This design was run with modified .lib files in place of the original ASAP7 PDK's. Gate delays, capacitances and power were changed (see the excerpt below), so these are not the results of the original ASAP7. The PDK's .lef, .gds and wire RC files are unchanged.

File: src/rtl/sb_packet_deframing.sv
`default_nettype none
// ============================================================================
//  Module   : sb_packet_deframing
//  Purpose  : Receive-side sideband packet deframer. Rebuilds header-only or
//             header+data messages from 64-bit deserialized phases, checks the
//             control (CP) and data (DP) parity bits, and presents each message
//             as a one-cycle registered strobe. A watchdog drops a frame whose
//             data phase never arrives.
//
//  Ports    : i_clk          clock
//             i_rst_n        asynchronous active-low reset
//             i_phase        64-bit deserialized phase ([63] DP, [62] CP, [61:0] header)
//             i_phase_valid  one-cycle strobe qualifying i_phase
//             o_rx_header    received header (bits [61:0] of the header phase)
//             o_rx_data      received data, 0 for single-phase messages
//             o_has_data     message carried a data phase
//             o_msg_valid    one-cycle strobe, outputs hold a complete message
//             o_cp_err       CP mismatch for the delivered message
//             o_dp_err       DP mismatch for the delivered message
//             o_frame_err    one-cycle strobe, data phase missing, frame dropped
//             o_busy         high while waiting for a data phase
//
//  Revision : 1.0  initial release
// ============================================================================
module sb_packet_deframing #(
    parameter logic [4:0] OPC_W_DATA   = 5'b11011,
    parameter int         DATA_TIMEOUT = 16,
    parameter int         TMR_W        = 5
) (
    input  logic         i_clk,
    input  logic         i_rst_n,
    input  logic [63:0]  i_phase,
    input  logic         i_phase_valid,
    output logic [61:0]  o_rx_header,
    output logic [63:0]  o_rx_data,
    output logic         o_has_data,
    output logic         o_msg_valid,
    output logic         o_cp_err,
    output logic         o_dp_err,
    output logic         o_frame_err,
    output logic         o_busy
);

    localparam logic [TMR_W-1:0] C_TIMEOUT = TMR_W'(DATA_TIMEOUT);
    localparam logic [TMR_W-1:0] C_TMR_ONE = TMR_W'(1);

    typedef enum logic [0:0] {
        ST_IDLE      = 1'b0,
        ST_WAIT_DATA = 1'b1
    } state_t;

    state_t             r_state;
    state_t             w_state_nxt;

    // Header-phase latches held while waiting for the data phase
    logic [61:0]        r_hdr;
    logic               r_hdr_cp_err;
    logic               r_hdr_dp;
    logic [TMR_W-1:0]   r_timer;

    // Registered message outputs
    logic [61:0]        r_rx_header;
    logic [63:0]        r_rx_data;
    logic               r_has_data;
    logic               r_msg_valid;
    logic               r_cp_err;
    logic               r_dp_err;
    logic               r_frame_err;

    // Phase decode
    logic               w_is_two_phase;
    logic               w_phase_cp_err;
    logic               w_data_parity;

    // FSM actions
    logic               w_deliver;
    logic               w_deliver_two;
    logic               w_latch_hdr;
    logic               w_timeout;

    assign w_is_two_phase = (i_phase[4:0] == OPC_W_DATA);
    assign w_phase_cp_err = i_phase[62] ^ (^i_phase[61:0]);
    assign w_data_parity  = ^i_phase;

    // ------------------------------------------------------------------------
    // State register
    // ------------------------------------------------------------------------
    always_ff @(posedge i_clk or negedge i_rst_n) begin
        if (!i_rst_n) begin
            r_state <= ST_IDLE;
        end else begin
            r_state <= w_state_nxt;
        end
    end

    // ------------------------------------------------------------------------
    // Next-state and action decode
    // ------------------------------------------------------------------------
    always_comb begin
        w_state_nxt   = r_state;
        w_deliver     = 1'b0;
        w_deliver_two = 1'b0;
        w_latch_hdr   = 1'b0;
        w_timeout     = 1'b0;
        case (r_state)
            ST_IDLE: begin
                if (i_phase_valid) begin
                    if (w_is_two_phase) begin
                        w_latch_hdr = 1'b1;
                        w_state_nxt = ST_WAIT_DATA;
                    end else begin
                        w_deliver   = 1'b1;
                    end
                end
            end
            ST_WAIT_DATA: begin
                // A data phase on the timeout cycle still wins
                if (i_phase_valid) begin
                    w_deliver     = 1'b1;
                    w_deliver_two = 1'b1;
                    w_state_nxt   = ST_IDLE;
                end else if (r_timer == C_TIMEOUT) begin
                    w_timeout     = 1'b1;
                    w_state_nxt   = ST_IDLE;
                end
            end
            default: begin
                w_state_nxt = ST_IDLE;
            end
        endcase
    end

    // ------------------------------------------------------------------------
    // Header latch and watchdog timer
    // ------------------------------------------------------------------------
    always_ff @(posedge i_clk or negedge i_rst_n) begin
        if (!i_rst_n) begin
            r_hdr        <= '0;
            r_hdr_cp_err <= 1'b0;
            r_hdr_dp     <= 1'b0;
            r_timer      <= '0;
        end else if (w_latch_hdr) begin
            r_hdr        <= i_phase[61:0];
            r_hdr_cp_err <= w_phase_cp_err;
            r_hdr_dp     <= i_phase[63];
            r_timer      <= '0;
        end else if (r_state == ST_WAIT_DATA && !i_phase_valid && !w_timeout) begin
            r_timer      <= r_timer + C_TMR_ONE;
        end
    end

    // ------------------------------------------------------------------------
    // Message output registers; contents hold until the next delivery
    // ------------------------------------------------------------------------
    always_ff @(posedge i_clk or negedge i_rst_n) begin
        if (!i_rst_n) begin
            r_rx_header <= '0;
            r_rx_data   <= '0;
            r_has_data  <= 1'b0;
            r_cp_err    <= 1'b0;
            r_dp_err    <= 1'b0;
            r_msg_valid <= 1'b0;
            r_frame_err <= 1'b0;
        end else begin
            r_msg_valid <= w_deliver;
            r_frame_err <= w_timeout;
            if (w_deliver) begin
                if (w_deliver_two) begin
                    r_rx_header <= r_hdr;
                    r_rx_data   <= i_phase;
                    r_has_data  <= 1'b1;
                    r_cp_err    <= r_hdr_cp_err;
                    r_dp_err    <= r_hdr_dp ^ w_data_parity;
                end else begin
                    r_rx_header <= i_phase[61:0];
                    r_rx_data   <= '0;
                    r_has_data  <= 1'b0;
                    r_cp_err    <= w_phase_cp_err;
                    // Single-phase messages must carry DP = 0
                    r_dp_err    <= i_phase[63];
                end
            end
        end
    end

    assign o_rx_header = r_rx_header;
    assign o_rx_data   = r_rx_data;
    assign o_has_data  = r_has_data;
    assign o_msg_valid = r_msg_valid;
    assign o_cp_err    = r_cp_err;
    assign o_dp_err    = r_dp_err;
    assign o_frame_err = r_frame_err;
    assign o_busy      = (r_state == ST_WAIT_DATA);

endmodule
`default_nettype wire

File: config.mk
export PLATFORM = asap7
export DESIGN_NAME = sb_packet_deframing
export DESIGN_NICKNAME = d
export VERILOG_FILES = /design/src/rtl/sb_packet_deframing.sv
export SDC_FILE = /design/constraint.sdc
export NUM_CORES = 1
export LEC_CHECK = 0
export ABC_AREA = 1
export BC_NLDM_LIB_FILES = /design/modified/asap7sc7p5t_AO_RVT_FF_nldm_211120.lib /design/modified/asap7sc7p5t_INVBUF_RVT_FF_nldm_220122.lib /design/modified/asap7sc7p5t_OA_RVT_FF_nldm_211120.lib /design/modified/asap7sc7p5t_SIMPLE_RVT_FF_nldm_211120.lib /design/modified/asap7sc7p5t_SEQ_RVT_FF_nldm_220123.lib
export BUFFER_PORTS_ARGS = -buffer_cell BUFx4_ASAP7_75t_R
export CORE_MARGIN = 2
export CORE_UTILIZATION = 61
export CORNER = BC
export DETAILED_ROUTE_END_ITERATION = 12
export PLACE_DENSITY = 0.87
export SLEW_MARGIN = 20
export SYNTH_ARGS = -nofsm -noshare
export SYNTH_HDL_FRONTEND = slang
export SYNTH_SLANG_ARGS = --single-unit
File: constraint.sdc
# times in ps, capacitances in fF
create_clock -name i_clk -period 280 [get_ports i_clk]
set_input_delay 14 -clock i_clk [delete_from_list [all_inputs] [get_ports i_clk]]
set_output_delay 14 -clock i_clk [all_outputs]
set_load 1 [all_outputs]
File: asap7_excerpts/config.mk
# Some lines of asap7/config.mk
# A value set with ?= is a default, which the design's own settings replace.
export DONT_USE_CELLS          = *x1p*_ASAP7* *xp*_ASAP7*
export DONT_USE_CELLS          += SDF* ICG*
export IO_PLACER_H             ?= M4
export IO_PLACER_V             ?= M5
export PLACE_DENSITY ?= 0.60
export MIN_ROUTING_LAYER       ?= M2
export MIN_CLK_ROUTING_LAYER   ?= M4
export MAX_ROUTING_LAYER       ?= M7
File: asap7_excerpts/tech.lef
# Some lines of asap7/lef/asap7_tech_1x_201209.lef
LAYER M2
  TYPE ROUTING ;
  DIRECTION HORIZONTAL ;
  WIDTH 0.018 ;
  PITCH 0.045 0.036 ;
END M2
LAYER M3
  TYPE ROUTING ;
  DIRECTION VERTICAL ;
  PITCH 0.036 ;
  WIDTH 0.018 ;
END M3
LAYER M4
  TYPE ROUTING ;
  DIRECTION HORIZONTAL ;
  PITCH 0.048 ;
  WIDTH 0.024 ;
END M4
LAYER M5
  TYPE ROUTING ;
  DIRECTION VERTICAL ;
  PITCH 0.048 ;
  WIDTH 0.024 ;
END M5
LAYER M6
  TYPE ROUTING ;
  DIRECTION HORIZONTAL ;
  PITCH 0.064 ;
  WIDTH 0.032 ;
END M6
LAYER M7
  TYPE ROUTING ;
  DIRECTION VERTICAL ;
  PITCH 0.064 ;
  WIDTH 0.032 ;
  TYPE ROUTING ;
  DIRECTION VERTICAL ;
END M7
# Some lines of asap7/lef/asap7sc7p5t_28_R_1x_220121a.lef
SITE asap7sc7p5t
  CLASS CORE ;
  SIZE 0.054 BY 0.270 ;
END asap7sc7p5t
File: asap7_excerpts/setRC.tcl
# Some lines of asap7/setRC.tcl
# kohm/um and fF/um, for estimates until the routed wires are extracted.
set_layer_rc -layer M2 -resistance 4.62311E-02 -capacitance 1.84542E-01
set_layer_rc -layer M3 -resistance 3.63251E-02 -capacitance 1.53955E-01
set_layer_rc -layer M4 -resistance 2.03083E-02 -capacitance 1.89434E-01
set_layer_rc -layer M5 -resistance 1.93005E-02 -capacitance 1.71593E-01
set_layer_rc -layer M6 -resistance 1.18619E-02 -capacitance 1.76146E-01
set_layer_rc -layer M7 -resistance 1.25311E-02 -capacitance 1.47030E-01
set_wire_rc -signal -resistance 3.23151E-02 -capacitance 1.73323E-01
set_wire_rc -clock -resistance 5.13971E-02 -capacitance 1.44549E-01
File: asap7_excerpts/modified/cells.lib
/* Modified .lib (not the original ASAP7 values) */
/* Excerpt of the modified library that the flow read. It holds, for a selection of cell families,
   the type with the most total area after synthesis of run 1. It also covers part of the worst
   setup path after synthesis of run 1. Delay tables are given for some arcs of that path, cut to
   the rows and columns near its slews and loads. Of an arc's conditions, only those that set its
   delay on the path are kept. Further tables are examples, with their first few index points only.
   All files have the units and conditions of the first. Other cells, attributes and tables are
   omitted. */
/* /design/modified/asap7sc7p5t_AO_RVT_FF_nldm_211120.lib (modified) */
library (asap7sc7p5t_AO_RVT_FF_nldm_211120) {
  delay_model : table_lookup;
  capacitive_load_unit (1,ff);
  leakage_power_unit : "1pW";
  time_unit : "1ps";
  voltage_unit : "1V";
  nom_voltage : 0.77;
  lu_table_template (delay_template_7x7_x1) {
    variable_1 : input_net_transition;
    variable_2 : total_output_net_capacitance;
  }
  power_lut_template (power_template_7x7_x1) {
    variable_1 : input_transition_time;
    variable_2 : total_output_net_capacitance;
  }
  cell (AO21x1_ASAP7_75t_R) {
    area : 0.08748;
    leakage_power () {
      value : 42.6479;
    }
    pin (Y) {
      direction : output;
      function : "(A1 * A2) + (B)";
      max_capacitance : 46.08;
      timing () {
        related_pin : "A1";
        timing_sense : positive_unate;
        timing_type : combinational;
        cell_fall (delay_template_7x7_x1) {
          index_1 ("10, 20");
          index_2 ("1.44, 2.88, 5.76");
          values ( \
            "10.9387, 13.2493, 17.4759", \
            "12.7042, 15.0191, 19.249" \
          );
        }
      }
      internal_power () {
        related_pin : "B";
        when : "(!A1 * !A2)";
        rise_power (power_template_7x7_x1) {
          index_1 ("5, 10");
          index_2 ("0.72, 1.44");
          values ( \
            "0.0797203, 0.0834707", \
            "0.0758925, 0.0789786" \
          );
        }
      }
    }
    pin (A1) {
      direction : input;
      capacitance : 0.830811;
      rise_capacitance : 0.830811;
      fall_capacitance : 0.81954;
    }
    pin (A2) {
      direction : input;
      capacitance : 0.849792;
      rise_capacitance : 0.849792;
      fall_capacitance : 0.849561;
    }
    pin (B) {
      direction : input;
      capacitance : 0.85018;
      rise_capacitance : 0.839936;
      fall_capacitance : 0.85018;
    }
  }
  cell (AOI21x1_ASAP7_75t_R) {
    area : 0.11664;
    pin (Y) {
      direction : output;
      function : "(!A1 * !B) + (!A2 * !B)";
      max_capacitance : 23.04;
      timing () {
        related_pin : "B";
        timing_sense : negative_unate;
        timing_type : combinational;
        when : "(A1 * !A2)";
        cell_rise (delay_template_7x7_x1) {
          index_1 ("5, 10");
          index_2 ("0.36, 0.72, 1.44");
          values ( \
            "4.01517, 4.62029, 5.77688", \
            "4.91052, 5.5172, 6.68719" \
          );
        }
      }
    }
    pin (A1) {
      direction : input;
      capacitance : 1.66132;
      rise_capacitance : 1.6392;
      fall_capacitance : 1.66132;
    }
    pin (A2) {
      direction : input;
      capacitance : 1.46029;
      rise_capacitance : 1.45905;
      fall_capacitance : 1.46029;
    }
    pin (B) {
      direction : input;
      capacitance : 1.66377;
      rise_capacitance : 1.66377;
      fall_capacitance : 1.66043;
    }
  }
}
/* /design/modified/asap7sc7p5t_INVBUF_RVT_FF_nldm_220122.lib (modified) */
library (asap7sc7p5t_INVBUF_RVT_FF_nldm_211120) {
  lu_table_template (delay_template_7x7_x1) {
    variable_1 : input_net_transition;
    variable_2 : total_output_net_capacitance;
  }
  power_lut_template (power_template_7x7_x1) {
    variable_1 : input_transition_time;
    variable_2 : total_output_net_capacitance;
  }
  cell (BUFx2_ASAP7_75t_R) {
    area : 0.0729;
    leakage_power () {
      value : 58.2757;
    }
    pin (Y) {
      direction : output;
      function : "A";
      max_capacitance : 92.16;
      timing () {
        related_pin : "A";
        timing_sense : positive_unate;
        timing_type : combinational;
        cell_rise (delay_template_7x7_x1) {
          index_1 ("5, 10, 20");
          index_2 ("1.44, 2.88, 5.76");
          values ( \
            "7.95646, 9.3904, 11.9331", \
            "8.9125, 10.3428, 12.887", \
            "10.6068, 12.0281, 14.5659" \
          );
        }
      }
    }
    pin (A) {
      direction : input;
      capacitance : 0.617435;
      rise_capacitance : 0.617435;
      fall_capacitance : 0.617075;
    }
  }
  cell (INVx1_ASAP7_75t_R) {
    area : 0.04374;
    leakage_power () {
      value : 15.3296;
    }
    pin (Y) {
      direction : output;
      function : "!A";
      max_capacitance : 46.08;
      timing () {
        related_pin : "A";
        timing_sense : negative_unate;
        timing_type : combinational;
        cell_rise (delay_template_7x7_x1) {
          index_1 ("5, 10");
          index_2 ("0.72, 1.44, 2.88");
          values ( \
            "4.73622, 6.5371, 10.0635", \
            "6.08402, 8.07062, 11.5811" \
          );
        }
      }
      internal_power () {
        related_pin : "A";
        rise_power (power_template_7x7_x1) {
          index_1 ("5, 10");
          index_2 ("0.72, 1.44");
          values ( \
            "0.145186, 0.149528", \
            "0.139789, 0.142403" \
          );
        }
      }
    }
    pin (A) {
      direction : input;
      capacitance : 0.799948;
      rise_capacitance : 0.799903;
      fall_capacitance : 0.799948;
    }
  }
}
/* /design/modified/asap7sc7p5t_OA_RVT_FF_nldm_211120.lib (modified) */
library (asap7sc7p5t_OA_RVT_FF_nldm_211120) {
  lu_table_template (delay_template_7x7_x1) {
    variable_1 : input_net_transition;
    variable_2 : total_output_net_capacitance;
  }
  cell (OA211x2_ASAP7_75t_R) {
    area : 0.11664;
    leakage_power () {
      value : 57.1324;
    }
    pin (Y) {
      direction : output;
      function : "(A1 * B * C) + (A2 * B * C)";
      max_capacitance : 92.16;
      timing () {
        related_pin : "A1";
        timing_sense : positive_unate;
        timing_type : combinational;
        cell_rise (delay_template_7x7_x1) {
          index_1 ("5, 10");
          index_2 ("1.44, 2.88");
          values ( \
            "12.7769, 14.6807", \
            "13.7139, 15.5546" \
          );
        }
      }
    }
    pin (A1) {
      direction : input;
      capacitance : 0.692692;
      rise_capacitance : 0.686898;
      fall_capacitance : 0.692692;
    }
    pin (A2) {
      direction : input;
      capacitance : 0.730136;
      rise_capacitance : 0.729686;
      fall_capacitance : 0.730136;
    }
    pin (B) {
      direction : input;
      capacitance : 0.559382;
      rise_capacitance : 0.559382;
      fall_capacitance : 0.550772;
    }
    pin (C) {
      direction : input;
      capacitance : 0.572494;
      rise_capacitance : 0.572494;
      fall_capacitance : 0.562102;
    }
  }
}
/* /design/modified/asap7sc7p5t_SIMPLE_RVT_FF_nldm_211120.lib (modified) */
library (asap7sc7p5t_SIMPLE_RVT_FF_nldm_250407) {
  lu_table_template (delay_template_7x7) {
    variable_1 : input_net_transition;
    variable_2 : total_output_net_capacitance;
  }
  cell (AND3x1_ASAP7_75t_R) {
    area : 0.08748;
    cell_leakage_power : 39.3342;
    leakage_power () {
      value : 39.3342;
    }
    pin (Y) {
      direction : output;
      function : "(A * B * C)";
      max_capacitance : 46.08;
      timing () {
        related_pin : "A";
        timing_sense : positive_unate;
        timing_type : combinational;
        cell_rise (delay_template_7x7) {
          index_1 ("5, 10, 20");
          index_2 ("1.44, 2.88, 5.76");
          values ( \
            "10.2522, 12.6997, 17.0964", \
            "10.9473, 13.391, 17.7945", \
            "12.3484, 14.7998, 19.2008" \
          );
        }
      }
    }
    pin (A) {
      direction : input;
      capacitance : 0.646789;
      rise_capacitance : 0.645898;
      fall_capacitance : 0.646789;
    }
    pin (B) {
      direction : input;
      capacitance : 0.606323;
      rise_capacitance : 0.606323;
      fall_capacitance : 0.595263;
    }
    pin (C) {
      direction : input;
      capacitance : 0.638963;
      rise_capacitance : 0.638963;
      fall_capacitance : 0.627143;
    }
  }
  cell (NAND2x1_ASAP7_75t_R) {
    area : 0.08748;
    cell_leakage_power : 56.9578;
    leakage_power () {
      value : 56.9578;
    }
    pin (Y) {
      direction : output;
      function : "(!A) + (!B)";
      max_capacitance : 46.08;
      timing () {
        related_pin : "A";
        timing_sense : negative_unate;
        timing_type : combinational;
        cell_rise (delay_template_7x7) {
          index_1 ("20, 40");
          index_2 ("1.44, 2.88, 5.76");
          values ( \
            "11.4589, 14.6359, 20.6325", \
            "15.2666, 19.4062, 26.1222" \
          );
        }
      }
      timing () {
        related_pin : "B";
        timing_sense : negative_unate;
        timing_type : combinational;
        cell_fall (delay_template_7x7) {
          index_1 ("5, 10");
          index_2 ("1.44, 2.88");
          values ( \
            "5.15552, 7.4621", \
            "6.27654, 8.63179" \
          );
        }
      }
    }
    pin (A) {
      direction : input;
      capacitance : 1.34872;
      rise_capacitance : 1.34872;
      fall_capacitance : 1.30664;
    }
    pin (B) {
      direction : input;
      capacitance : 1.35069;
      rise_capacitance : 1.34868;
      fall_capacitance : 1.35069;
    }
  }
  cell (NOR2x1_ASAP7_75t_R) {
    area : 0.08748;
    cell_leakage_power : 31.1936;
    leakage_power () {
      value : 31.1936;
    }
    pin (Y) {
      direction : output;
      function : "(!A * !B)";
      max_capacitance : 46.08;
      timing () {
        related_pin : "A";
        timing_sense : negative_unate;
        timing_type : combinational;
        cell_rise (delay_template_7x7) {
          index_1 ("5, 10");
          index_2 ("0.72, 1.44");
          values ( \
            "4.53052, 5.7919", \
            "5.3443, 6.64594" \
          );
        }
      }
    }
    pin (A) {
      direction : input;
      capacitance : 1.37269;
      rise_capacitance : 1.32647;
      fall_capacitance : 1.37269;
    }
    pin (B) {
      direction : input;
      capacitance : 1.39128;
      rise_capacitance : 1.39128;
      fall_capacitance : 1.38881;
    }
  }
  cell (OR4x1_ASAP7_75t_R) {
    area : 0.10206;
    cell_leakage_power : 36.8767;
    leakage_power () {
      value : 36.8767;
    }
    pin (Y) {
      direction : output;
      function : "(A) + (B) + (C) + (D)";
      max_capacitance : 46.08;
      timing () {
        related_pin : "A";
        timing_sense : positive_unate;
        timing_type : combinational;
        cell_rise (delay_template_7x7) {
          index_1 ("10, 20");
          index_2 ("1.44, 2.88");
          values ( \
            "7.88179, 10.1498", \
            "9.05612, 11.3435" \
          );
        }
      }
    }
    pin (A) {
      direction : input;
      capacitance : 0.873717;
      rise_capacitance : 0.873717;
      fall_capacitance : 0.871655;
    }
    pin (B) {
      direction : input;
      capacitance : 0.816148;
      rise_capacitance : 0.800852;
      fall_capacitance : 0.816148;
    }
    pin (C) {
      direction : input;
      capacitance : 0.814404;
      rise_capacitance : 0.797556;
      fall_capacitance : 0.814404;
    }
    pin (D) {
      direction : input;
      capacitance : 0.838489;
      rise_capacitance : 0.820171;
      fall_capacitance : 0.838489;
    }
  }
  cell (TIEHIx1_ASAP7_75t_R) {
    area : 0.04374;
    cell_leakage_power : 0.484314;
    leakage_power () {
      value : 0.484314;
    }
    pin (H) {
      direction : output;
      function : "1";
    }
  }
  cell (XOR2x1_ASAP7_75t_R) {
    area : 0.17496;
    cell_leakage_power : 64.3561;
    leakage_power () {
      value : 64.3561;
    }
    pin (Y) {
      direction : output;
      function : "(A * !B) + (!A * B)";
      max_capacitance : 46.08;
      timing () {
        related_pin : "A";
        timing_sense : non_unate;
        timing_type : combinational;
        cell_rise (delay_template_7x7) {
          index_1 ("5, 10");
          index_2 ("0.72, 1.44");
          values ( \
            "4.47939, 5.56656", \
            "5.10332, 6.19545" \
          );
        }
      }
    }
    pin (A) {
      direction : input;
      capacitance : 2.14257;
      rise_capacitance : 2.14257;
      fall_capacitance : 2.1265;
    }
    pin (B) {
      direction : input;
      capacitance : 2.13812;
      rise_capacitance : 2.13812;
      fall_capacitance : 2.06076;
    }
  }
}
/* /design/modified/asap7sc7p5t_SEQ_RVT_FF_nldm_220123.lib (modified) */
library (asap7sc7p5t_SEQ_RVT_FF_nldm_220123) {
  lu_table_template (delay_template_7x7) {
    variable_1 : input_net_transition;
    variable_2 : total_output_net_capacitance;
  }
  power_lut_template (passive_power_template_7x1) {
    variable_1 : input_transition_time;
  }
  cell (DFFASRHQNx1_ASAP7_75t_R) {
    area : 0.37908;
    leakage_power () {
      value : 129.656;
    }
    pin (QN) {
      direction : output;
      function : "IQN";
      max_capacitance : 46.08;
      timing () {
        related_pin : "CLK";
        timing_sense : non_unate;
        timing_type : rising_edge;
        cell_fall (delay_template_7x7) {
          index_1 ("5, 10");
          index_2 ("1.44, 2.88");
          values ( \
            "38.4187, 44.4188", \
            "39.879, 45.8798" \
          );
        }
      }
    }
    pin (CLK) {
      direction : input;
      capacitance : 0.533341;
      rise_capacitance : 0.533341;
      fall_capacitance : 0.533135;
      internal_power () {
        when : "(!D * !RESETN * !SETN * !QN)";
        rise_power (passive_power_template_7x1) {
          index_1 ("5, 10, 20");
          values ( \
            "0.3345, 0.32966, 0.324972" \
          );
        }
      }
    }
    pin (D) {
      direction : input;
      capacitance : 0.660835;
      rise_capacitance : 0.660835;
      fall_capacitance : 0.657742;
    }
    pin (RESETN) {
      direction : input;
      capacitance : 0.851084;
      rise_capacitance : 0.851084;
      fall_capacitance : 0.848321;
    }
    pin (SETN) {
      direction : input;
      capacitance : 1.23433;
      rise_capacitance : 1.23184;
      fall_capacitance : 1.23433;
    }
    ff (IQN,IQNN) {
      clear : "!SETN";
      clocked_on : "CLK";
      next_state : "!D";
      preset : "!RESETN";
    }
  }
}
(results with the modified .lib)
======== Cells and area after synthesis of run 1, for the excerpt's cell types ========
instances and area
  library cell      count  area of all instances (µm²)
  DFFASRHQNx1       201    76.195
  AO21x1            100    8.748
  INVx1             177    7.742
  AOI21x1           64     7.465
  OA211x2           62     7.232
  XOR2x1            39     6.823
  NOR2x1            64     5.599
  BUFx2             61     4.447
  NAND2x1           36     3.149
  AND3x1            6      0.525
  OR4x1             1      0.102
  TIEHIx1           1      0.044
  other types (14)  112    14.405
  all cells         924    142.476

======== Worst setup path after synthesis of run 1, arc by arc ========
Ideal clock, no wire load.
launch
  path type ............................... reg2reg
  clock arrival at the launching flip-flop .. 0.0 ps
arcs
  library cell  pins     edge in and out  slew at the input (ps)  output load (fF)  arc delay (ps)
  DFFASRHQNx1   CLK->QN  rise->fall       0.0                     2.70              42.2
  NAND2x1       A->Y     fall->rise       24.6                    1.61              12.7
  OR4x1         A->Y     rise->rise       14.4                    1.45              8.4
  AND3x1        A->Y     rise->rise       6.6                     3.31              13.6
  AND3x1        A->Y     rise->rise       13.2                    2.22              12.7
  AND2x2        A->Y     rise->rise       9.8                     2.74              9.8
  NAND2x1       B->Y     rise->fall       6.8                     2.27              6.9
  AO21x1        A1->Y    fall->fall       11.2                    1.66              11.5
  AOI21x1       B->Y     fall->rise       7.2                     0.66              4.9
end of the path
  arrival time ............................ 122.8 ps
  required time ........................... 266.1 ps
  setup slack ............................. 143.3 ps

(results with the modified .lib)
==> flow_metrics.py, run 1 <==
metrics = {
    "cts": {
        "cts_max_level": 1,
        "cts_buffers": 22,
        "path_clk_slew_ps": 10,
        "cts_post_setup_buffers_inserted": 0,
        "cts-root-buf": "BUFx4_ASAP7_75t_R",
        "worst_skew_pair.late_latency_ps": 42,
        "cts_tree": "done",
        "cts.path.max_buffers": 3,
        "cts.sinks": 201,
    },
    "synthesis": {
        "synthTopCellsByArea": "DFFASRHQNx1_ASAP7_75t_R 53%, AO21x1_ASAP7_75t_R 6.1%, INVx1_ASAP7_75t_R 5.4%",
        "dominantRegCellSynth": "DFFASRHQNx1_ASAP7_75t_R",
        "synthesis.area_um2": 142.5,
        "yosys.cell_types.count": 26,
        "post-synth-top-area-fraction_pct": 53.48,
        "post_synthesis_cell_count": 924,
        "async_reset_ff_share_pct": 100.0,
        "ys_ff_latch": 201,
        "yosysWarnings": 1,
        "yosysMostFrequentCell": "DFFASRHQNx1_ASAP7_75t_R",
        "seq_area_frac_synth_pct": 53.48,
        "synth_commonest_cells": "201 x DFFASRHQNx1_ASAP7_75t_R, 177 x INVx1_ASAP7_75t_R, 100 x AO21x1_ASAP7_75t_R, 65 x AO32x1_ASAP7_75t_R",
        "synthDominantAreaCellType": "DFFASRHQNx1_ASAP7_75t_R",
        "synth.avg_cell_area_um2": 0.1542,
    },
    "critical_path": {
        "critical_path.max_fanout": 71,
        "crit_path_start_kind": "flop",
        "worst_ep_required_time_ps": 309,
        "crit_path_max_incr_delay_ps": 48,
        "slowest_stage": "DFFASRHQNx1_ASAP7_75t_R",
        "arrival_worst_endpoint_ps": 263,
        "r2r_slack_ps": 46,
        "r2r.worst_path.cells": 5,
        "critical_path.cell_chain": "AND4x1, AO21x2, BUFx3, BUFx6f, AO32x1",
        "cp-endpoint": "o_rx_data[18]",
        "setup.worst_path.end_class": "flop",
        "cp-startpoint": "o_busy",
        "timing_worst_setup_path_type": "flop to flop",
        "r2r_start": "o_busy",
        "critical_path.reg2reg.endpoint": "o_rx_data[18]",
    },
    "placement": {
        "portBuffers": 198,
        "placedInstanceArea_um2": 171.2,
        "place_congestion": 0.5533,
        "dpl_worst_slack_ps": 87.20,
        "dp_hpwl_um": 2122,
    },
    "timing": {
        "setup_tns_ps": 0,
        "fin_ws_ps": 45.81,
        "period_minus_slack_ps": 234.2,
        "worst-slew-pin-transition_ps": 206.2,
        "maxSlewViolCount": 0,
        "fin_skew_ps": 2.588,
        "finalSetupViolations": 0,
        "final_min_period_over_clock_period_pct": 83.64,
        "final-hold-violation-count": 0,
        "hold-worst-slack_ps": 1.688,
        "max_frequency_mhz": 4270,
        "max_slew_margin_pct": 35.57,
        "grt_setup_unrepaired": "no",
    },
    "route": {
        "dr_wl_m3_um": 1981,
        "routed_wl_um": 3772,
        "wirelength_m2_um": 1039,
        "first_pass_iters": 4,
        "avgViaCountPerCell": 6.927,
        "drt_drc_violations_left": 0,
        "num_vias": 11600,
        "iteration_0_drc_markers": 329,
        "detailroute.wirelength.m4_um": 570,
        "postRouteAntennaNets": 0,
        "drt-wirelength-per-cell_um": 2.253,
    },
    "grt": {
        "first_global_vias": 10700,
        "grt_pass1_wl_um": 5885,
        "globalRoute.busiestLayer": "M3",
        "groute.layer.m4.usage_pct": 3.482,
        "grt_start_max_net_pins": 72,
        "grtUsageTotal_pct": 12.09,
        "globalRoutem3Util_pct": 26.54,
        "grt_overflow": 0,
        "gr-usage-m2_pct": 25.56,
    },
    "final_layout": {
        "post_layout_nets": 1616,
        "fin_util_pct": 84.81,
        "layout-drive-gt1-share_pct": 38.35,
        "final_design_area_no_fill_um2": 195.3,
        "antenna_cells": 0,
        "syn_to_final_growth_pct": 37.05,
    },
    "floorplan": {
        "die_width_um": 19.28,
        "floorplan.initialDensity_pct": 61.88,
        "die_height_um": 19.28,
        "fp-row-count": 56,
        "core_region_area_um2": 230.2,
        "pin_count": 199,
        "die_area_um2": 371.8,
    },
    "power": {
        "power.density_nw_per_um2": 13240,
        "total_leakage_power_nw": 60.37,
        "vdd.ir_drop.worst_mv": 5.367,
    },
    "flow_run": {
        "max_cap_viol_count": 0,
    },
    "run_status": {
        "status": "finished, final reports clean",
    },
    "min_path": {
        "hp-class": "input port to flop",
        "min_delay_path_depth": 3,
    },
}
[repair_timing]
action                    CTS  global route
hold buffers              254             1
hold endpoints to repair  238             1
gates resized for setup     0             0
[flip-flops by register name, summed over array words and instances (netlist names)]
register      cells
o_msg_valid       1
r_hdr_dp          1
o_busy            1
r_hdr_cp_err      1
o_rx_header      62
o_frame_err       1
o_dp_err          1
o_rx_data        64
r_hdr            62
o_cp_err          1
r_timer           5
o_has_data        1
[cell families (layout without fill, tap and decap cells)]
group                  Yosys count  after routing  share of synthesized area [%]
AND/OR/NAND/NOR                112            112                          6.938
other                            1            201                        0.03070
flip-flops                     201            201                          53.48
XOR/XNOR                        71             71                          8.473
AO/OA/AOI/OAI                  295            295                          22.09
buffers and inverters          244            682                          8.985
[worst max-delay path, delay by kind of cell (launching register included)]
family / cells / cell delay [ps]
simple gates: 1 / 16
compound gates: 2 / 31
flops: 1 / 48
buf+inv: 2 / 47
[how the worst min path moves through the flow]
stage                      endpoint  slack (ps)          start
floorplan                    o_busy          -2        i_rst_n
global placement    o_rx_header[55]          20        i_rst_n
detailed placement  o_rx_header[55]          20        i_rst_n
CTS                       r_hdr[30]           1    i_phase[30]
global route          o_rx_data[31]           2  i_phase_valid
finish                o_rx_data[29]           2  i_phase_valid
[power by group]
| group | internal (mW) | switching, mW | total (mW) |
|---|---|---|---|
| registers | 1.00 | 0.115 | 1.12 |
| clock network | 0.295 | 0.401 | 0.696 |
| logic | 0.308 | 0.463 | 0.771 |
| total | 1.61 | 0.978 | 2.58 |
[layout make-up]
type | instances | area, um2
Clock buffer | 34 | 5.322
Clock inverter | 3 | 0.1895
Fill cell | 846 | 34.98
Inverter | 179 | 7.873
Multi-Input combinational cell | 478 | 53.46
Sequential cell | 201 | 76.20
Tap cell | 112 | 3.266
Tie cell | 201 | 8.792
Timing Repair Buffer | 466 | 40.17
[layer usage]
| layer | up-vias | part of all wire [%] |
|---|---|---|
| M3 | 1219 | 53 |
| M5 | 0 | 4.8 |
| M1 | 4012 | - |
| M4 | 162 | 15 |
| M2 | 6203 | 28 |
| M6 | 0 | 0 |
| M7 | - | 0 |
[per-stage QoR]
step / std cells / total power, mW
floorplan: 1124 / 1.606
global placement: 1382 / 1.772
detailed placement: 1382 / 1.782
CTS: 1673 / 2.563
global route: 1674 / 2.654
finish: 1674 / 2.584
[cell usage in the layout (no fill, tap or decap), types with 22 or more instances in the layout]
master,count
BUFx2_ASAP7_75t_R,259
BUFx4_ASAP7_75t_R,201
DFFASRHQNx1_ASAP7_75t_R,201
TIEHIx1_ASAP7_75t_R,201
INVx1_ASAP7_75t_R,176
AO21x1_ASAP7_75t_R,99
AO32x1_ASAP7_75t_R,65
NOR2x1_ASAP7_75t_R,64
AOI21x1_ASAP7_75t_R,64
OA211x2_ASAP7_75t_R,62
XOR2x1_ASAP7_75t_R,39
NAND2x1_ASAP7_75t_R,36
BUFx8_ASAP7_75t_R,27
XOR2x2_ASAP7_75t_R,22
(Power assumes the default switching activity.)
==> run 2, diff against run 1 <==
ABC_AREA = 0   (was 1)
CORE_UTILIZATION = 57   (was 61)
PLACE_DENSITY = 0.82   (was 0.87)
clock period = 218 ps   (was 280 ps; I/O delays follow)
(results with the modified .lib)
==> run 2 against run 1 <==
Die area increased by 3.6%. Cell count decreased by 1.5%. Sequential power increased by 33%. Global-route usage decreased by 0.91 points. Clock skew increased by 0.35 ps. Hold slack got worse by 1.3 ps. Critical endpoint is now o_rx_data[34]. Largest cell class unchanged.
==> flow_metrics.py, run 2 <==
metrics = {
    "power": {
        "power.density_nw_per_um2": 17110,
        "total_leakage_power_nw": 62.05,
        "vdd.ir_drop.worst_mv": 8.148,
    },
    "cts": {
        "path_clk_slew_ps": 8,
        "cts_tree": "done",
        "cts_buffers": 23,
        "cts.sinks": 201,
        "cts_max_level": 1,
        "cts.path.max_buffers": 3,
        "cts-root-buf": "BUFx4_ASAP7_75t_R",
        "cts_post_setup_buffers_inserted": 0,
        "worst_skew_pair.late_latency_ps": 42,
    },
    "critical_path": {
        "worst_ep_required_time_ps": 246,
        "r2r_start": "o_busy",
        "timing_worst_setup_path_type": "flop to flop",
        "r2r_slack_ps": 17,
        "r2r.worst_path.cells": 5,
        "arrival_worst_endpoint_ps": 229,
        "cp-startpoint": "o_busy",
        "crit_path_start_kind": "flop",
        "critical_path.reg2reg.endpoint": "o_rx_data[34]",
        "setup.worst_path.end_class": "flop",
        "cp-endpoint": "o_rx_data[34]",
        "critical_path.max_fanout": 57,
    },
    "synthesis": {
        "synth_simple_gate_area_share_pct": 9.580,
        "synthDominantAreaCellType": "DFFASRHQNx1_ASAP7_75t_R",
        "seq_area_frac_synth_pct": 54.72,
        "yosys.cell_types.count": 25,
        "synth.avg_cell_area_um2": 0.1599,
        "synth_commonest_cells": "201 x DFFASRHQNx1_ASAP7_75t_R, 133 x INVx1_ASAP7_75t_R, 74 x NAND2x1_ASAP7_75t_R, 64 x AO32x1_ASAP7_75t_R, 63 x OA211x2_ASAP7_75t_R",
        "synthesis.area_um2": 139.3,
        "synth_compound_gate_area_share_pct": 19.89,
        "synthAdderAreaFrac_pct": 0,
        "synthTopCellsByArea": "DFFASRHQNx1_ASAP7_75t_R 55%, XNOR2x1_ASAP7_75t_R 6.9%, AO32x1_ASAP7_75t_R 5.4%",
        "post-synth-top-area-fraction_pct": 54.72,
        "dominantRegCellSynth": "DFFASRHQNx1_ASAP7_75t_R",
        "async_reset_ff_share_pct": 100.0,
        "post_synthesis_cell_count": 871,
        "synth_comb_area_leader": "compound AO/OA/AOI/OAI gates",
        "synth_xor_area_share_pct": 8.146,
        "yosysWarnings": 1,
        "yosysMostFrequentCell": "DFFASRHQNx1_ASAP7_75t_R",
        "ys_ff_latch": 201,
    },
    "timing": {
        "max_frequency_mhz": 4968,
        "maxSlewViolCount": 0,
        "finalSetupViolations": 0,
        "fin_skew_ps": 2.935,
        "worst-slew-pin-transition_ps": 223.2,
        "final-hold-violation-count": 0,
        "period_minus_slack_ps": 201.3,
        "grt_setup_unrepaired": "no",
        "setup_tns_ps": 0,
        "final_min_period_over_clock_period_pct": 92.33,
        "max_slew_margin_pct": 30.26,
    },
    "flow_run": {
        "max_cap_viol_count": 0,
    },
    "placement": {
        "dp_hpwl_um": 2198,
        "portBuffers": 198,
        "placedInstanceArea_um2": 169.8,
        "dpl.cell_count": 1345,
        "place_congestion": 0.5704,
    },
    "route": {
        "avgViaCountPerCell": 6.816,
        "num_vias": 11240,
        "dr_wl_m3_um": 1911,
        "routed_wl_um": 3661,
        "drt-wirelength-per-cell_um": 2.220,
        "postRouteAntennaNets": 0,
        "iteration_0_drc_markers": 358,
        "drt_drc_violations_left": 0,
        "wirelength_m2_um": 1037,
        "first_pass_iters": 4,
        "detailroute.wirelength.m4_um": 551,
    },
    "final_layout": {
        "layout-drive-gt1-share_pct": 39.41,
        "antenna_cells": 0,
        "final_design_area_no_fill_um2": 194.7,
        "post_layout_nets": 1590,
        "top_library_cells_by_usage_in_the_layout_fill_and_taps_aside": "270 x BUFx2_ASAP7_75t_R, 201 x BUFx4_ASAP7_75t_R, 201 x DFFASRHQNx1_ASAP7_75t_R, 201 x TIEHIx1_ASAP7_75t_R, 133 x INVx1_ASAP7_75t_R",
        "largest_register_ff_count": 64,
        "layout.cells.most_common": "BUFx2_ASAP7_75t_R",
        "fin_util_pct": 81.35,
        "fillers": 946,
        "stdcell_count": 1649,
        "syn_to_final_growth_pct": 39.83,
    },
    "grt": {
        "grt_pass1_wl_um": 5672,
        "grtUsageTotal_pct": 11.18,
        "first_global_vias": 10290,
        "grt_overflow": 0,
        "grt_start_max_net_pins": 70,
    },
    "floorplan": {
        "floorplan.initialDensity_pct": 58.18,
        "die_width_um": 19.63,
        "pin_count": 199,
        "core_region_area_um2": 239.3,
        "die_area_um2": 385.3,
        "die_height_um": 19.63,
        "fp-row-count": 57,
    },
    "min_path": {
        "hp-class": "input port to flop",
    },
    "run_status": {
        "status": "finished, final reports clean",
    },
}
==> run 2: logic make-up (layout without fill, tap and decap cells) <==
group           count (synthesis)  after routing
flops                         201            201
xor+xnor                       65             65
compound gates                253            253
buf+inv                       199            663
other cells                     1            201
simple gates                  152            152
==> run 2: worst min path at each step <==
| stage | startpoint | endpoint | cells past startpoint |
|---|---|---|---|
| 2_1_floorplan | i_rst_n | o_busy | 0 |
| 3_3_place_gp | i_rst_n | o_rx_header[50] | 1 |
| 3_5_place_dp | i_rst_n | o_rx_header[41] | 1 |
| 4_1_cts | i_phase[0] | o_rx_data[0] | 5 |
| 5_1_grt | i_phase[37] | o_rx_data[37] | 5 |
| 6_report | i_phase_valid | o_rx_data[62] | 4 |
==> run 2: layout make-up <==
class / count / area, um2 / share of cell area, %
Tie cell: 201 / 8.792 / 4.515
Tap cell: 114 / 3.324 / 1.707
Clock buffer: 33 / 5.249 / 2.696
Sequential cell: 201 / 76.20 / 39.13
Timing Repair Buffer: 490 / 42.44 / 21.80
Clock inverter: 4 / 0.2333 / 0.1198
Multi-Input combinational cell: 470 / 52.47 / 26.95
Inverter: 136 / 6.007 / 3.085
==> run 2: per-layer routing <==
| layer | track usage (%) | part of all wire [%] |
|---|---|---|
| M7 | 0 | 0 |
| M6 | 0 | 0 |
| M5 | 2.810 | 4.4 |
| M4 | 3.410 | 15 |
| M3 | 24.43 | 52 |
| M2 | 23.74 | 28 |
==> run 2: metrics by stage <==
step           setup WS, ps  hold slack (ps)  total power, mW
3_5_place_dp          52.03            15.61            2.320
3_3_place_gp          52.40            16.70            2.310
2_1_floorplan         67.59           -5.158            2.075
6_report              16.72           0.3659            3.332
5_1_grt               23.50           0.8180            3.427
4_1_cts               27.79           0.7060            3.318
==> run 2: power by group <==
group          leakage, nW  switching (mW)  internal (mW)
clock                 3.06           0.508          0.376
sequential            15.6           0.167           1.33
combinational         43.4           0.571          0.385
total                 62.1            1.25           2.09
==> run 2: worst max-delay path, cell delays in order, from the launching register on <==
cell and delay, ps:
DFFASRHQNx1_ASAP7_75t_R 52, AND4x1_ASAP7_75t_R 19, AO21x2_ASAP7_75t_R 16, BUFx6f_ASAP7_75t_R 13
AO32x1_ASAP7_75t_R 23, BUFx2_ASAP7_75t_R 8
==> run 2: what timing repair did <==
item / CTS / global route
endpoints found under the setup margin: 0 / 0
gates resized for setup: 0 / 0
hold buffers: 267 / 0
hold endpoints to repair: 259 / 0
==> run 3, diff against run 2 <==
RECOVER_POWER = 50   (was unset)
(results with the modified .lib)
==> run 3 against run 2 <==
Critical path depth unchanged. Critical path type unchanged. Hold slack better by 1.6 ps. First-iteration DRC count down 4.7%. Clock-buffer cell count unchanged. Clock power about the same. Via count down 0.19%. Largest power group unchanged. Final area down 0.12%. Register-to-register slack worse by 9 ps. Sequential cell count unchanged. Die area unchanged. Sequential share of layout area about the same. Critical endpoint unchanged.
==> flow_metrics.py, run 3 (synthesized netlist as in run 2, its figures left out) <==
metrics = {
    "run_status": {
        "status": "finished, final reports clean",
    },
    "timing": {
        "maxSlewViolCount": 0,
        "period_minus_slack_ps": 210.5,
        "max_slew_margin_pct": 28.89,
        "setup_tns_ps": 0,
        "fin_skew_ps": 2.962,
        "finalSetupViolations": 0,
        "final_min_period_over_clock_period_pct": 96.56,
        "max_frequency_mhz": 4751,
        "worst-slew-pin-transition_ps": 227.5,
        "grt_setup_unrepaired": "no",
        "hold-worst-slack_ps": 1.997,
        "final-hold-violation-count": 0,
    },
    "critical_path": {
        "crit_path_start_kind": "flop",
        "timing_worst_setup_path_type": "flop to flop",
        "worst_ep_required_time_ps": 246,
        "arrival_worst_endpoint_ps": 238,
        "setup.worst_path.end_class": "flop",
        "critical_path.max_fanout": 57,
    },
    "final_layout": {
        "antenna_cells": 0,
        "post_layout_nets": 1590,
        "largest_register_ff_count": 64,
        "stdcell_count": 1649,
        "syn_to_final_growth_pct": 39.66,
        "layout.cells.most_common": "BUFx2_ASAP7_75t_R",
        "final_design_area_no_fill_um2": 194.5,
        "fin_util_pct": 81.26,
        "layout-drive-gt1-share_pct": 39.41,
        "top_library_cells_by_usage_in_the_layout_fill_and_taps_aside": "274 x BUFx2_ASAP7_75t_R, 201 x BUFx4_ASAP7_75t_R, 201 x DFFASRHQNx1_ASAP7_75t_R, 201 x TIEHIx1_ASAP7_75t_R, 133 x INVx1_ASAP7_75t_R",
    },
    "flow_run": {
        "max_cap_viol_count": 0,
    },
    "cts": {
        "cts_tree": "done",
        "post_cts_resized": 0,
        "cts.sinks": 201,
        "post_cts_hold_buffer_count": 267,
        "cts_max_level": 1,
        "cts.path.max_buffers": 3,
        "worst_skew_pair.late_latency_ps": 42,
        "cts-root-buf": "BUFx4_ASAP7_75t_R",
        "cts_post_setup_buffers_inserted": 0,
        "path_clk_slew_ps": 8,
        "cts_buffers": 23,
    },
    "power": {
        "total_leakage_power_nw": 61.86,
        "power.density_nw_per_um2": 17130,
        "vdd.ir_drop.worst_mv": 8.141,
    },
    "grt": {
        "grt_overflow": 0,
        "grt_pass1_wl_um": 5672,
        "first_global_vias": 10290,
        "grt_start_max_net_pins": 70,
        "grtUsageTotal_pct": 11.18,
    },
    "route": {
        "routed_wl_um": 3663,
        "drt-wirelength-per-cell_um": 2.221,
        "avgViaCountPerCell": 6.803,
        "postRouteAntennaNets": 0,
        "drt_drc_violations_left": 0,
        "first_pass_iters": 4,
        "num_vias": 11220,
        "iteration_0_drc_markers": 341,
    },
    "floorplan": {
        "die_height_um": 19.63,
        "core_region_area_um2": 239.3,
        "fp-row-count": 57,
        "pin_count": 199,
        "floorplan.initialDensity_pct": 58.18,
        "die_area_um2": 385.3,
        "die_width_um": 19.63,
    },
    "placement": {
        "place_congestion": 0.5704,
        "dp_hpwl_um": 2198,
        "dpl.cell_count": 1345,
        "portBuffers": 198,
        "placedInstanceArea_um2": 169.8,
    },
    "min_path": {
        "hp-class": "input port to flop",
    },
}
==> run 3: worst paths after layout <==
check | start | endpoint | slack [ps] | depth (start not counted)
worst min register to register | r_hdr[4] | r_hdr[4] | 35 | 1
max in group asynchronous | i_rst_n | r_hdr[13] | 130 | 6
min in group asynchronous | i_rst_n | o_rx_header[36] | 13 | 7
worst max-delay path | o_busy | o_rx_data[34] | 8 | 5
worst min-delay path | i_phase[61] | r_hdr[61] | 2 | 5
worst max register to register | o_busy | o_rx_data[34] | 8 | 5
==> run 3: critical path, cell delays in order (launching register included) <==
cell and delay [ps]:
DFFASRHQNx1_ASAP7_75t_R 52, AND4x1_ASAP7_75t_R 19, AO21x2_ASAP7_75t_R 16, BUFx6f_ASAP7_75t_R 13
AO32x1_ASAP7_75t_R 24, BUFx2_ASAP7_75t_R 8
==> run 3: power breakdown <==
| group | leakage [nW] | switching [mW] | total [mW] | internal [mW] |
|---|---|---|---|---|
| Combinational | 43.2 | 0.571 | 0.954 | 0.384 |
| Sequential | 15.6 | 0.167 | 1.49 | 1.33 |
| Clock | 3.06 | 0.508 | 0.884 | 0.376 |
| Total | 61.9 | 1.25 | 3.33 | 2.09 |
==> run 3: layer usage <==
metal / vias to the layer above / wire length (um) / global-route usage [%]
M3: 1104 / 1914 / 24.43
M7: - / 0 / 0
M4: 171 / 544 / 3.410
M1: 3897 / - / -
M2: 6044 / 1042 / 23.74
M6: 0 / 0 / 0
M5: 2 / 162 / 2.810
==> run 3: layout make-up <==
| cell class | instances | area, um2 |
|---|---|---|
| Timing Repair Buffer | 490 | 42.21 |
| Clock inverter | 4 | 0.2333 |
| Inverter | 136 | 6.007 |
| Tie cell | 201 | 8.792 |
| Multi-Input combinational cell | 470 | 52.47 |
| Clock buffer | 33 | 5.249 |
| Sequential cell | 201 | 76.20 |
| Fill cell | 951 | 44.86 |
| Tap cell | 114 | 3.324 |
==> run 3: metrics by stage <==
step,setup slack [ps],total power [mW]
after floorplan,67.59,2.075
after global placement,52.40,2.310
after detailed placement,52.03,2.320
after CTS,27.79,3.318
after global routing,23.50,3.425
final,7.501,3.331
